File: config.mk
export PLATFORM = ihp-sg13g2
export DESIGN_NAME = sweep4disp7seg_decode
export DESIGN_NICKNAME = d
export VERILOG_FILES = /design/src/rtl/sweep4disp7seg_decode.sv
export SDC_FILE = /design/constraint.sdc
export NUM_CORES = 1
export LEC_CHECK = 0
export BUFFER_PORTS_ARGS = -buffer_cell sg13g2_buf_2
export CAP_MARGIN = 20
export CORE_ASPECT_RATIO = 2
export CORE_MARGIN = 30
export CORE_UTILIZATION = 30
export DETAILED_ROUTE_END_ITERATION = 6
export GPL_ROUTABILITY_DRIVEN = 0
export PLACE_DENSITY = 0.45
export SLEW_MARGIN = 0
export SYNTH_ARGS = -nofsm -noshare
export SYNTH_HDL_FRONTEND = slang
export SYNTH_SLANG_ARGS = --single-unit
File: constraint.sdc
create_clock -name clk -period 1.8 [get_ports clk]
set_clock_uncertainty 0.1 [all_clocks]
set_input_delay 0.18 -clock clk [delete_from_list [all_inputs] [get_ports clk]]
set_output_delay 0.18 -clock clk [all_outputs]
set_load 0.005 [all_outputs]
File: src/rtl/sweep4disp7seg_decode.sv
// ---------------------------------------------------------------------------
// sweep4disp7seg_decode
//
// Receiving end of a 4-digit multiplexed 7-segment display bus. The segment
// and digit-select buses are sampled, filtered for stability, and decoded
// back into the four 5-bit digit codes that the sweep driver is showing.
// A digit is only committed after STABLE_CYCLES identical samples, so the
// ghosting seen while the driver switches digits is never captured.
//
// Optional feature: define DP_DECODE_EN to decode the decimal point (seg[7])
// separately into dpOut instead of treating it as part of the pattern.
//
// Ports:
//   clk         system clock
//   rst         asynchronous reset, active low
//   seg[7:0]    segment bus, active low (bit7 = dp, bits6..0 = g..a)
//   dispTrans   digit select, active low, one-hot-low when a digit is lit
//   disp0..3    reconstructed 5-bit digit codes
//   digitValid  bit i set when dispi holds a fresh committed code
//   frameDone   one-cycle pulse once all four digits have been committed
//   stale       set after a commit timeout, cleared by the next commit
//   badPattern  sticky: an unknown segment pattern was committed
//   badAnode    sticky: more than one dispTrans bit was low
//   dpOut       per-digit decimal point (zero unless DP_DECODE_EN)
// ---------------------------------------------------------------------------
module sweep4disp7seg_decode #(
    parameter int STABLE_CYCLES  = 8,
    parameter int NBITS_STABLE   = 4,
    parameter int TIMEOUT_CYCLES = 500_000,
    parameter int NBITS_TIMEOUT  = 20
) (
    input  logic       clk,
    input  logic       rst,
    input  logic [7:0] seg,
    input  logic [3:0] dispTrans,
    output logic [4:0] disp0,
    output logic [4:0] disp1,
    output logic [4:0] disp2,
    output logic [4:0] disp3,
    output logic [3:0] digitValid,
    output logic       frameDone,
    output logic       stale,
    output logic       badPattern,
    output logic       badAnode,
    output logic [3:0] dpOut
);

    typedef enum logic [1:0] {
        ST_IDLE,
        ST_SETTLE,
        ST_LOCKED
    } state_t;

    localparam logic [NBITS_STABLE-1:0]  STABLE_LIM = NBITS_STABLE'(STABLE_CYCLES);
    localparam logic [NBITS_STABLE-1:0]  STABLE_ONE = NBITS_STABLE'(1);
    localparam logic [NBITS_TIMEOUT-1:0] TO_LIM     = NBITS_TIMEOUT'(TIMEOUT_CYCLES);
    localparam logic [NBITS_TIMEOUT-1:0] TO_LIM_M1  = NBITS_TIMEOUT'(TIMEOUT_CYCLES - 1);
    localparam logic [NBITS_TIMEOUT-1:0] TO_ONE     = NBITS_TIMEOUT'(1);

    // Segment pattern to digit code; anything not in the table is 31.
    function automatic logic [4:0] decode_seg(input logic [7:0] pat);
        logic [4:0] code;
        case (pat)
            8'hC0:   code = 5'd0;
            8'hF9:   code = 5'd1;
            8'hA4:   code = 5'd2;
            8'hB0:   code = 5'd3;
            8'h99:   code = 5'd4;
            8'h92:   code = 5'd5;
            8'h82:   code = 5'd6;
            8'hF8:   code = 5'd7;
            8'h80:   code = 5'd8;
            8'h90:   code = 5'd9;
            8'h88:   code = 5'd10;
            8'hAB:   code = 5'd11;
            8'hC6:   code = 5'd12;
            8'hC7:   code = 5'd13;
            8'hE3:   code = 5'd14;
            8'h8C:   code = 5'd15;
            8'hFF:   code = 5'd16;
            default: code = 5'd31;
        endcase
        return code;
    endfunction

    // Sampled (S) and previous (P) copies of the input buses.
    logic [7:0]               s_seg_q, p_seg_q;
    logic [3:0]               s_an_q, p_an_q;

    state_t                   state_q, state_d;
    logic [NBITS_STABLE-1:0]  stable_cnt_q, stable_cnt_d;
    logic [NBITS_TIMEOUT-1:0] to_cnt_q, to_cnt_d;
    logic [4:0]               disp_q [4];
    logic [4:0]               disp_d [4];
    logic [3:0]               valid_q, valid_d;
    logic [3:0]               seen_q, seen_d;
    logic                     stale_q, stale_d;
    logic                     bad_pat_q, bad_pat_d;
    logic                     bad_an_q, bad_an_d;

    logic                     an_valid, an_illegal;
    logic [1:0]               an_idx;
    logic                     same;
    logic                     commit;
    logic                     timeout_hit;
    logic [7:0]               lookup;
    logic [4:0]               code;
    logic [NBITS_STABLE-1:0]  stable_inc;

    // Input stage: every decision below works from the registered copy.
    always_ff @(posedge clk or negedge rst) begin
        if (!rst) begin
            s_seg_q <= 8'hFF;
            p_seg_q <= 8'hFF;
            s_an_q  <= 4'hF;
            p_an_q  <= 4'hF;
        end else begin
            s_seg_q <= seg;
            p_seg_q <= s_seg_q;
            s_an_q  <= dispTrans;
            p_an_q  <= s_an_q;
        end
    end

    // Anode classification: one low bit is a lit digit, all high is idle,
    // anything else is an illegal overlap that is handled like idle.
    always_comb begin
        an_valid   = 1'b0;
        an_illegal = 1'b0;
        an_idx     = 2'd0;
        case (s_an_q)
            4'b1110: begin an_valid = 1'b1; an_idx = 2'd0; end
            4'b1101: begin an_valid = 1'b1; an_idx = 2'd1; end
            4'b1011: begin an_valid = 1'b1; an_idx = 2'd2; end
            4'b0111: begin an_valid = 1'b1; an_idx = 2'd3; end
            4'b1111: an_illegal = 1'b0;
            default: an_illegal = 1'b1;
        endcase
    end

    assign same       = (s_seg_q == p_seg_q) && (s_an_q == p_an_q);
    assign stable_inc = stable_cnt_q + STABLE_ONE;

`ifdef DP_DECODE_EN
    assign lookup = s_seg_q | 8'h80;
`else
    assign lookup = s_seg_q;
`endif
    assign code = decode_seg(lookup);

    // Stability FSM. The commit fires in the same cycle the count reaches
    // STABLE_CYCLES; LOCKED then blocks repeated commits of the same digit.
    always_comb begin
        state_d      = state_q;
        stable_cnt_d = stable_cnt_q;
        commit       = 1'b0;
        case (state_q)
            ST_IDLE: begin
                if (an_valid) begin
                    state_d      = ST_SETTLE;
                    stable_cnt_d = STABLE_ONE;
                end else begin
                    stable_cnt_d = '0;
                end
            end
            ST_SETTLE: begin
                if (!an_valid) begin
                    state_d      = ST_IDLE;
                    stable_cnt_d = '0;
                end else if (!same) begin
                    stable_cnt_d = STABLE_ONE;
                end else begin
                    stable_cnt_d = stable_inc;
                    if (stable_inc == STABLE_LIM) begin
                        commit  = 1'b1;
                        state_d = ST_LOCKED;
                    end
                end
            end
            ST_LOCKED: begin
                if (!same) begin
                    if (an_valid) begin
                        state_d      = ST_SETTLE;
                        stable_cnt_d = STABLE_ONE;
                    end else begin
                        state_d      = ST_IDLE;
                        stable_cnt_d = '0;
                    end
                end
            end
            default: begin
                state_d      = ST_IDLE;
                stable_cnt_d = '0;
            end
        endcase
    end

    // Commit, frame tracking and timeout. A commit always wins over a
    // timeout in the same cycle, and a commit landing while seen is being
    // cleared for the frame pulse keeps its own seen bit.
    always_comb begin
        disp_d    = disp_q;
        valid_d   = valid_q;
        stale_d   = stale_q;
        bad_pat_d = bad_pat_q | (commit && (code == 5'd31));
        bad_an_d  = bad_an_q | an_illegal;

        timeout_hit = !commit && (to_cnt_q >= TO_LIM_M1);

        if (commit) begin
            to_cnt_d = '0;
        end else if (to_cnt_q != TO_LIM) begin
            to_cnt_d = to_cnt_q + TO_ONE;
        end else begin
            to_cnt_d = to_cnt_q;
        end

        seen_d = (seen_q == 4'hF) ? 4'h0 : seen_q;
        if (timeout_hit) begin
            seen_d  = 4'h0;
            valid_d = 4'h0;
            stale_d = 1'b1;
        end
        if (commit) begin
            disp_d[an_idx]  = code;
            valid_d[an_idx] = 1'b1;
            seen_d[an_idx]  = 1'b1;
            stale_d         = 1'b0;
        end
    end

    always_ff @(posedge clk or negedge rst) begin
        if (!rst) begin
            state_q      <= ST_IDLE;
            stable_cnt_q <= '0;
            to_cnt_q     <= '0;
            disp_q       <= '{default: 5'd0};
            valid_q      <= 4'h0;
            seen_q       <= 4'h0;
            stale_q      <= 1'b0;
            bad_pat_q    <= 1'b0;
            bad_an_q     <= 1'b0;
        end else begin
            state_q      <= state_d;
            stable_cnt_q <= stable_cnt_d;
            to_cnt_q     <= to_cnt_d;
            disp_q       <= disp_d;
            valid_q      <= valid_d;
            seen_q       <= seen_d;
            stale_q      <= stale_d;
            bad_pat_q    <= bad_pat_d;
            bad_an_q     <= bad_an_d;
        end
    end

`ifdef DP_DECODE_EN
    logic [3:0] dp_q, dp_d;

    // Decimal point is active low on the bus; capture it with the digit.
    always_comb begin
        dp_d = dp_q;
        if (commit) begin
            dp_d[an_idx] = ~s_seg_q[7];
        end
    end

    always_ff @(posedge clk or negedge rst) begin
        if (!rst) begin
            dp_q <= 4'h0;
        end else begin
            dp_q <= dp_d;
        end
    end

    assign dpOut = dp_q;
`else
    assign dpOut = 4'h0;
`endif

    assign disp0      = disp_q[0];
    assign disp1      = disp_q[1];
    assign disp2      = disp_q[2];
    assign disp3      = disp_q[3];
    assign digitValid = valid_q;
    assign frameDone  = (seen_q == 4'hF);
    assign stale      = stale_q;
    assign badPattern = bad_pat_q;
    assign badAnode   = bad_an_q;

endmodule

==> results.txt, run 1 <==
----------------------------------------------------
[Pwr]
  Maximum resistive drop on vdd ... 7.91 mV
  Net switching component of the power ... 700 uW
  Portion of total power attributed to the clock network ... 43.1%
  Switching fraction of total power ... 15.4%
  Proportion of power drawn by combinational gates ... 3.0%
  Power per Cell Area ... 536 nW/um^2
  Sequential cell fraction of total power ... 53.9%
  Post-route total power ... 4.55 mW
  Leakage component of the power ... 962 nW
  Internal ... 3.85 mW

[STA]
  Final Hold Fails ... 0
  Final setup violation count ... 0
  Achievable frequency ... 618 MHz
  Pins over their fanout limit ... 1
  Slew Limit Fails ... 0
  Unrepaired setup endpoints after global routing ... false
  Clock period minus worst slack ... 1.62 ns
  Slew HR ... 87.2%
  Actual slew at the worst max-slew pin ... 0.320 ns
  Final hold slack ... 0.0134 ns
  TNS Setup ... 0 ns
  Post-route clock period utilization ... 90.0%

[Drt]
  1st-iter DRT viols ... 58
  Final wirelength ... 12.4 mm
  Remaining routing DRC violations ... 0
  Routed vias ... 2835
  DR vias/cell ... 5.92
  First-pass iteration count of the detailed router ... 4
  Count of nets left with antenna violations after detail routing ... 0
  Routed WL per cell ... 25.8 um

[Clock network]
  # resized after CTS ... 0
  Register clock-pin slew on the reported worst setup and hold paths ... 0.03 ns
  Number of buffers inserted during clock tree synthesis ... 17
  Clock Tree Buf Depth ... 2
  Root buffer selected by CTS ... sg13g2_buf_8
  Post-CTS Hold Fix Bufs ... 12
  Source-to-sink clock delay at the later pin of the worst-skew pair ... 0.30 ns
  Number of clock sinks ... 81
  H-tree levels ... 4
  TritonCTS clock tree ... done
  Total setup buffers inserted after CTS ... 0

[Placement]
  Half-perimeter wire length of the detailed placement result ... 9.48 mm
  Count of port buffers added during placement ... 41

[Worst setup path]
  Category of the critical setup timing path ... register to register
  Arrival time of the worst setup path ... 1.70 ns
  Critical path capture point type ... register
  Crit path max fanout ... 8
  CP Cell Sequence ... xnor2_1, nand4_1, or3_1, or3_1, or4_1, mux2_1
  Required time reported for the critical path endpoint ... 1.88 ns
  Highest-delay cell along the critical path ... sg13g2_or4_1
  Type of origin of the critical path ... register
  Largest stage delay on the critical path ... 0.31 ns
  Most used cell along the critical path ... sg13g2_or3_1
  Worst-case register-to-register setup slack ... 0.18 ns

[Outcome]
  Outcome ... finished, violations left
  Violated checks ... max-fanout violations

[Finish]
  Area growth, synth to finish ... 20.8%
  Number of inserted diodes ... 0
  Final-layout fill cell count ... 1484
  Final #Nets ... 480
  Fraction of final layout cells sized beyond drive strength 1 ... 12.9%

[Synth]
  Synthesized cell area ... 7030 um^2
  Number of storage elements in the synthesis netlist ... 81
  Gate count of the mapped netlist ... 374
  Number of distinct library cells after synthesis ... 30
  Post-synthesis average cell area ... 18.8 um^2
  Sequential-to-total area share from yosys stat ... 56.5%
  Number of warnings issued by yosys ... 1

[Die]
  Number of top-level pins ... 46
  Die area ... 46500 um^2
  Num rows ... 57
  Die height ... 276 um
  Num tapcells ... 0
  Die width ... 168 um
  Initial standard-cell utilization of the core ... 30.3%
  Core region area ... 23200 um^2

[GRT]
  Wire length of the first global-routing pass ... 19.5 mm
  Via count of the first global-routing pass ... 3081
  Total Routing Usage GR ... 3.78%
  Initial antenna violation count ... 0
  Pin count of the biggest net entering global routing ... 17
  GRT Residual Overflow ... 0

[Hold path]
  Path class of the lowest-slack min-delay path ... input port to async pin

[Job]
  Max cap viols ... 0

----------------------------------------------------
## through the flow
step	worst slack (ns)	cells	util (%)	cell area (um^2)
after global placement	0.132	435	32.2	7470
after detailed placement	0.166	435	32.2	7470
after global routing	0.000195	479	36.7	8490
after floorplan	0.270	377	-	7050
after CTS	0.149	479	36.7	8490
final	0.181	479	36.7	8490
## worst max-delay path: cells and delay by family, from the launching register on
kind / cells / cell delay, ns
flops: 1 / 0.26
simple gates: 4 / 0.84
xor+xnor: 1 / 0.13
mux: 1 / 0.17
## cells by family after synthesis
| family | synth area share [%] |
|---|---|
| xor gates and xnor gates | 7.64 |
| other | 0.103 |
| AOI/OAI and AO/OA | 5.03 |
| buffers and inverters | 5.37 |
| muxes | 5.42 |
| DFF | 56.5 |
| and+or+nand+nor | 20.0 |
## final timing paths
path,cells after the start,from,endpoint
setup / recovery,6,lookup[4],disp1[0]
hold / removal,1,rst,to_cnt_q[13]
setup reg to reg,6,lookup[4],disp1[0]
hold reg to reg,0,lookup[5],p_seg_q[5]
max in group asynchronous,3,rst,state_q[0]
min in group clk,0,lookup[5],p_seg_q[5]
## state kept, by name (all words and copies together) (netlist names), 5 cells and up
name and flops:
p_seg_q 8, disp0 5, disp3 5, to_cnt_q 20
disp1 5, lookup 8, disp2 5
## power by group through the flow
stage / combinational, mW / sequential, mW / clock [mW]
global route: 0.151 / 2.46 / 2.07
finish: 0.135 / 2.45 / 1.96
CTS: 0.137 / 2.45 / 2.00
global placement: 0.124 / 2.48 / 0
detailed placement: 0.121 / 2.48 / 0
floorplan: 0.0736 / 2.47 / 0
## area by class of cell
cell class	count	area, um^2	share of cell area (%)
clock buffers	17	749	8.82
clock inverters	15	81.6	0.961
inverters	25	136	1.60
multi-input cells	246	2680	31.5
flip-flops and latches	81	3970	46.7
tie cells	4	29.0	0.342
repair buffers	91	853	10.0
## metal layers
| layer | routed length (um) | GRT usage (%) | part of all wire (%) |
|---|---|---|---|
| Metal2 | 6120 | 8.70 | 49 |
| Metal3 | 6130 | 6.61 | 50 |
| Metal4 | 113 | 0 | 0.91 |
| Metal5 | 0 | 0 | 0 |
## cell usage in the layout, fill, tap and decap left out, types with 12 or more instances in the layout
master                count
sg13g2_buf_1             36
sg13g2_buf_16            16
sg13g2_xor2_1            15
sg13g2_nor2_1            35
sg13g2_buf_2             42
sg13g2_nand2_1           23
sg13g2_xnor2_1           22
sg13g2_dlygate4sd3_1     12
sg13g2_nand4_1           13
sg13g2_dfrbpq_1          81
sg13g2_mux2_1            21
sg13g2_o21ai_1           14
sg13g2_a21oi_1           21
sg13g2_inv_1             40
## synthesized netlist by cell type
master,count,area (um^2)
sg13g2_tielo,1,7.26
sg13g2_nand2b_1,6,54.4
sg13g2_nand4_1,13,142
sg13g2_a22oi_1,1,10.8
sg13g2_and3_1,1,12.7
sg13g2_buf_1,13,94.3
sg13g2_nor2_2,2,21.8
sg13g2_or2_1,9,81.6
sg13g2_buf_8,4,94.3
sg13g2_and2_1,4,36.3
sg13g2_nor2b_1,7,63.5
sg13g2_inv_1,25,136
sg13g2_nand3_1,9,81.6
sg13g2_xor2_1,15,218
sg13g2_o21ai_1,14,127
sg13g2_mux2_1,21,381
sg13g2_nand2_1,23,167
sg13g2_a21oi_1,21,191
sg13g2_and4_1,3,43.5
sg13g2_nand3b_1,9,114
sg13g2_dfrbpq_1,81,3970
sg13g2_buf_4,3,43.5
sg13g2_nor3_1,8,72.6
sg13g2_xnor2_1,22,319
sg13g2_a21o_1,2,25.4
sg13g2_or3_1,7,88.9
sg13g2_buf_2,1,9.07
sg13g2_nor4_1,9,98.0
sg13g2_nor2_1,35,254
sg13g2_or4_1,5,72.6
Power figures use the tool's default switching activity.
==> run 2, diff against run 1 <==
- CORE_MARGIN: 30 -> not set
==> run 2 against run 1 <==
- the run still ends with max-fanout violations unresolved
- cell area rose by 1.1%
- clock power is essentially flat
- wire length rose by 4.5%
- global-route usage rose by 1.4 points
- sequential share of layout area shrank 0.50 points
- critical path depth up 1
- sequential power about the same
- critical path type unchanged
- largest power group unchanged
- highest routed layer unchanged
==> results.txt, run 2 (synthesized netlist as in run 1, its figures left out) <==
----------------------------------------------------
[Outcome]
  Outcome ... finished, violations left
  Violated checks ... max-fanout violations

[Finish]
  Fraction of final layout cells sized beyond drive strength 1 ... 15.9%
  Cell area after layout ... 8590 um^2
  Flip-flop count of the largest register after layout ... 20
  Final-layout fill cell count ... 1433
  Final core occ ... 37.7%
  Most frequent standard cell in the layout excluding fill and tap cells ... sg13g2_dfrbpq_1
  Most flops, register ... to_cnt_q
  Number of inserted diodes ... 0
  Sequential cell area in the final layout ... 3970 um^2
  Area growth, synth to finish ... 22.2%
  Area of the multi-input gates ... 2720 um^2
  Top library cells by usage in the layout, fill and taps aside ... sg13g2_dfrbpq_1, sg13g2_buf_2, sg13g2_inv_1
  Final #Nets ... 485

[Worst setup path]
  Capture instance of the worst register-to-register path ... disp2[4]
  Reg-to-reg critical path startpoint ... s_an_q[1]
  Buf+Inv Stages, Crit Path ... 1
  Required time reported for the critical path endpoint ... 1.88 ns
  Most used cell along the critical path ... sg13g2_or3_1
  Largest stage delay on the critical path ... 0.28 ns
  Worst-case register-to-register setup slack ... 0.15 ns
  Crit path max fanout ... 8
  Reg2reg path depth ... 7
  Category of the critical setup timing path ... register to register
  Arrival time of the worst setup path ... 1.73 ns
  Highest-delay cell along the critical path ... sg13g2_dfrbpq_1
  Critical path capture point type ... register
  Launching instance or port of the critical path ... s_an_q[1]
  CP Cell Sequence ... xnor2_1, or3_1, a21o_1, or3_1, buf_2, or2_2, mux2_1
  Type of origin of the critical path ... register
  Kind of cell with the highest combined delay on the critical path ... simple AND/OR/NAND/NOR gates

[Drt]
  1st-iter DRT viols ... 131
  Routed length on Metal3 ... 5.33 mm
  Count of nets left with antenna violations after detail routing ... 0
  Sum of routed wire segments on Metal2 ... 7.35 mm
  Wire length on Metal4 ... 242 um
  Final wirelength ... 12.9 mm
  Remaining routing DRC violations ... 0
  DR vias/cell ... 5.92
  Routed vias ... 2866
  First-pass iteration count of the detailed router ... 4
  Routed WL per cell ... 26.7 um

[STA]
  Actual slew at the worst max-slew pin ... 0.352 ns
  Clock period minus worst slack ... 1.65 ns
  Final Hold Fails ... 0
  Achievable frequency ... 605 MHz
  Post-route clock period utilization ... 91.8%
  Slew HR ... 86.0%
  Final worst-path setup slack ... 0.148 ns
  TNS Setup ... 0 ns
  Pins over their fanout limit ... 1
  Slew Limit Fails ... 0
  Final setup violation count ... 0

[Die]
  Die width ... 143 um
  Number of top-level pins ... 46
  Num rows ... 56
  Initial standard-cell utilization of the core ... 30.9%
  Num tapcells ... 0
  Die area ... 36000 um^2
  Core region area ... 22800 um^2
  Die height ... 251 um

[Placement]
  Count of port buffers added during placement ... 41
  Dpl cell area ... 7470 um^2
  Half-perimeter wire length of the detailed placement result ... 9.83 mm
  Worst slack after detailed placement ... 0.0346 ns

[GRT]
  Via count of the first global-routing pass ... 2936
  GRT Residual Overflow ... 0
  Initial antenna violation count ... 0
  Total Routing Usage GR ... 5.19%
  Pin count of the biggest net entering global routing ... 17
  Wire length of the first global-routing pass ... 20.1 mm

[Clock network]
  Number of buffers inserted during clock tree synthesis ... 17
  H-tree levels ... 4
  Clock Tree Buf Depth ... 2
  Number of clock sinks ... 81
  Source-to-sink clock delay at the later pin of the worst-skew pair ... 0.30 ns
  Root buffer selected by CTS ... sg13g2_buf_8
  Register clock-pin slew on the reported worst setup and hold paths ... 0.03 ns
  TritonCTS clock tree ... done

[Job]
  Max cap viols ... 0

[Hold path]
  Worst Hold Path EP ... p_seg_q[7]
  Path class of the lowest-slack min-delay path ... register to register
  Worst Hold Launch ... lookup[7]
  Cell depth of the worst min-delay path ... 0

[Pwr]
  Power per Cell Area ... 530 nW/um^2
  Maximum resistive drop on vdd ... 4.87 mV
  Leakage component of the power ... 934 nW

----------------------------------------------------
-- run 2: cell count changes in the layout (fill, tap and decap cells not counted), moves of 2 or more --
cell           before  now
sg13g2_nor4_2       0    3
sg13g2_nor4_1       9    6
sg13g2_buf_1       36   34
sg13g2_buf_2       42   49
-- run 2: power breakdown --
group	internal (mW)	switching [mW]	total, mW
clock	1.35	0.598	1.95
combinational	0.0650	0.0815	0.147
sequential	2.44	0.0181	2.45
total	3.85	0.697	4.55
-- run 2: metrics by stage --
step / hold slack, ns / power [mW] / instances
after global routing: 0.155 / 4.70 / 484
after global placement: 0.130 / 2.60 / 436
after detailed placement: 0.134 / 2.60 / 436
after CTS: 0.143 / 4.59 / 480
final: 0.137 / 4.55 / 484
after floorplan: 0.108 / 2.54 / 377
-- run 2: how the worst max path moves through the flow --
stage	endpoint	slack (ns)	depth (start not counted)
floorplan	disp1[0]	0.27	9
global placement	disp0[2]	0.03	7
detailed placement	disp2[2]	0.03	7
CTS	disp2[2]	0.02	7
global route	disp2[2]	-0.003	9
finish	disp2[4]	0.15	7
-- run 2: what timing repair did --
action                                 4_1_cts  5_1_grt
hold buffers                                12        0
setup endpoints to repair                    0       38
setup buffers                                0        4
gates resized for setup                      0       10
endpoints found under the hold margin       12        0
-- run 2: area by class of cell --
type,instances,share of cell area (%)
Clock buffer,17,8.72
Clock inverter,15,0.951
Inverter,25,1.58
Multi-Input combinational cell,246,31.7
Sequential cell,81,46.2
Tie cell,4,0.338
Timing Repair Buffer,96,10.5
-- run 2: metal layers --
layer | vias to the layer above | share of wire, % | GRT usage [%]
Metal1 | 1528 | - | -
Metal2 | 1297 | 57 | 14.0
Metal3 | 41 | 41 | 7.42
Metal4 | 0 | 1.9 | 0
Metal5 | - | 0 | 0
==> run 3, diff against run 2 <==
- CTS_BUF_LIST: not set -> sg13g2_buf_4 sg13g2_buf_8
==> run 3 against run 2 <==
- the run still ends with max-fanout violations unresolved
- flip-flop and latch count unchanged
- total power fell by 17%
- non-clock buffer count unchanged
- first-iteration DRC count fell by 30%
- utilization down 1.6 points
- clock power is 38% lower
- critical path depth grew 3
- sequential share of layout area rose by 2.0 points
- global-route usage hardly changed
- combinational power barely moved
- setup slack got worse by 0.0076 ns
- via count hardly changed
==> results.txt, run 3 (synthesized netlist as in run 1, its figures left out) <==
----------------------------------------------------
[Finish]
  Flip-flop count of the largest register after layout ... 20
  Most flops, register ... to_cnt_q
  Number of standard cells in the final layout excluding fillers ... 484
  Number of inserted diodes ... 0
  Most frequent standard cell in the layout excluding fill and tap cells ... sg13g2_dfrbpq_1
  Area growth, synth to finish ... 17.0%
  Fraction of final layout cells sized beyond drive strength 1 ... 14.9%
  Final #Nets ... 485
  Top library cells by usage in the layout, fill and taps aside ... sg13g2_dfrbpq_1, sg13g2_buf_2, sg13g2_inv_1

[Die]
  Core region area ... 22800 um^2
  Die area ... 36000 um^2
  Initial standard-cell utilization of the core ... 30.9%
  Num rows ... 56
  Die height ... 251 um
  Number of top-level pins ... 46
  Die width ... 143 um
  Num tapcells ... 0

[GRT]
  Via count of the first global-routing pass ... 2943
  GRT Residual Overflow ... 0
  Initial antenna violation count ... 0
  Wire length of the first global-routing pass ... 20.2 mm
  Total Routing Usage GR ... 5.20%
  Pin count of the biggest net entering global routing ... 17

[Drt]
  DR vias/cell ... 5.92
  1st-iter DRT viols ... 92
  Wire length on Metal4 ... 233 um
  Routed length on Metal3 ... 5.31 mm
  Routed WL per cell ... 26.6 um
  Final wirelength ... 12.9 mm
  Count of nets left with antenna violations after detail routing ... 0
  First-pass iteration count of the detailed router ... 4
  Sum of routed wire segments on Metal2 ... 7.32 mm
  Routed vias ... 2864
  Remaining routing DRC violations ... 0
  Uppermost layer routed ... Metal4

[Worst setup path]
  Largest stage delay on the critical path ... 0.22 ns
  Launching instance or port of the critical path ... lookup[2]
  Required time reported for the critical path endpoint ... 1.81 ns
  Type of origin of the critical path ... register
  Kind of cell with the highest combined delay on the critical path ... simple AND/OR/NAND/NOR gates
  Most used cell along the critical path ... sg13g2_nand3b_1
  Arrival time of the worst setup path ... 1.67 ns
  CP Cell Sequence ... buf_2, buf_2, nand3b_1, nor4_1, o21ai_1, nand3b_1, buf_1, nand3b_1, buf_4, mux2_1
  Critical path capture point type ... register
  Category of the critical setup timing path ... register to register
  Highest-delay cell along the critical path ... sg13g2_dfrbpq_1
  Reg-to-reg critical path startpoint ... lookup[2]
  Crit path max fanout ... 8
  Buf+Inv Stages, Crit Path ... 4

[Clock network]
  H-tree levels ... 4
  Source-to-sink clock delay at the later pin of the worst-skew pair ... 0.23 ns
  TritonCTS clock tree ... done
  Number of clock sinks ... 81
  Number of buffers inserted during clock tree synthesis ... 17
  Root buffer selected by CTS ... sg13g2_buf_8
  Register clock-pin slew on the reported worst setup and hold paths ... 0.03 ns
  Clock Tree Buf Depth ... 2

[Placement]
  Dpl cells ... 436
  Half-perimeter wire length of the detailed placement result ... 9.83 mm
  Count of port buffers added during placement ... 41

[Pwr]
  Switching fraction of total power ... 15.5%
  Post-route total power ... 3.80 mW
  Leakage component of the power ... 946 nW
  Maximum resistive drop on vdd ... 7.42 mV
  Internal ... 3.21 mW
  Portion of total power attributed to the clock network ... 31.7%
  Net switching component of the power ... 589 uW
  Power per Cell Area ... 462 nW/um^2
  Proportion of power drawn by combinational gates ... 3.8%
  Sequential cell fraction of total power ... 64.5%

[Hold path]
  Worst Hold Launch ... lookup[7]
  Path class of the lowest-slack min-delay path ... register to register

[STA]
  Post-route clock period utilization ... 92.2%
  Slew Limit Fails ... 0
  Clock period minus worst slack ... 1.66 ns
  Achievable frequency ... 603 MHz
  Actual slew at the worst max-slew pin ... 0.370 ns
  Final setup violation count ... 0
  Final Hold Fails ... 0
  Pins over their fanout limit ... 1
  Slew HR ... 85.2%

[Outcome]
  Outcome ... finished, violations left
  Violated checks ... max-fanout violations

[Job]
  Max cap viols ... 0

----------------------------------------------------
[run 3: repair_timing]
item,in CTS,in global routing
setup buffers,0,4
gates resized for setup,0,5
hold buffers,12,0
hold endpoints to repair,12,0
setup endpoints to repair,0,32
[run 3: layout make-up]
| type | count | area [um^2] |
|---|---|---|
| Timing Repair Buffer | 96 | 900 |
| Inverter | 25 | 136 |
| Tie cell | 4 | 29.0 |
| Fill cell | 1463 | 14500 |
| Clock buffer | 17 | 401 |
| Sequential cell | 81 | 3970 |
| Clock inverter | 15 | 81.6 |
| Multi-Input combinational cell | 246 | 2710 |
[run 3: worst register-to-register path: stages, from the launching register on]
cell	delay, ns
sg13g2_dfrbpq_1	0.22
sg13g2_buf_2	0.15
sg13g2_buf_2	0.12
sg13g2_nand3b_1	0.11
sg13g2_nor4_1	0.19
sg13g2_o21ai_1	0.15
sg13g2_nand3b_1	0.12
sg13g2_buf_1	0.09
sg13g2_nand3b_1	0.08
sg13g2_buf_4	0.11
sg13g2_mux2_1	0.11
[run 3: through the flow]
step / worst slack (ns) / cell area, um^2 / util [%] / setup TNS, ns / hold WS (ns)
2_1_floorplan: 0.270 / 7050 / - / 0 / 0.108
3_3_place_gp: 0.0260 / 7470 / 32.8 / 0 / 0.130
3_5_place_dp: 0.0346 / 7470 / 32.8 / 0 / 0.134
4_1_cts: 0.0186 / 8150 / 35.8 / 0 / 0.143
5_1_grt: -0.0107 / 8220 / 36.1 / -0.0146 / 0.156
6_report: 0.141 / 8220 / 36.1 / 0 / 0.138
[run 3: power groups by stage]
stage | Combinational, mW | Sequential, mW | Clock (mW)
after CTS | 0.144 | 2.45 | 1.24
after floorplan | 0.0736 | 2.47 | 0
after detailed placement | 0.127 | 2.47 | 0
final | 0.145 | 2.45 | 1.20
after global placement | 0.128 | 2.47 | 0
after global routing | 0.163 | 2.45 | 1.32
[run 3: worst paths after layout]
| check | depth (start not counted) | end | slack [ns] |
|---|---|---|---|
| setup / recovery | 10 | disp2[2] | 0.14 |
| hold reg to reg | 0 | p_seg_q[7] | 0.14 |
| max in group asynchronous | 3 | disp2[4] | 1.03 |
| min in group asynchronous | 2 | to_cnt_q[13] | 0.25 |
| setup reg to reg | 10 | disp2[2] | 0.14 |
| hold / removal | 0 | p_seg_q[7] | 0.14 |
[run 3: per-layer routing]
metal,vias to the layer above,track usage [%]
Metal1,1524,-
Metal2,1305,13.9
Metal3,35,7.48
Metal4,0,0.0250
Metal5,-,0
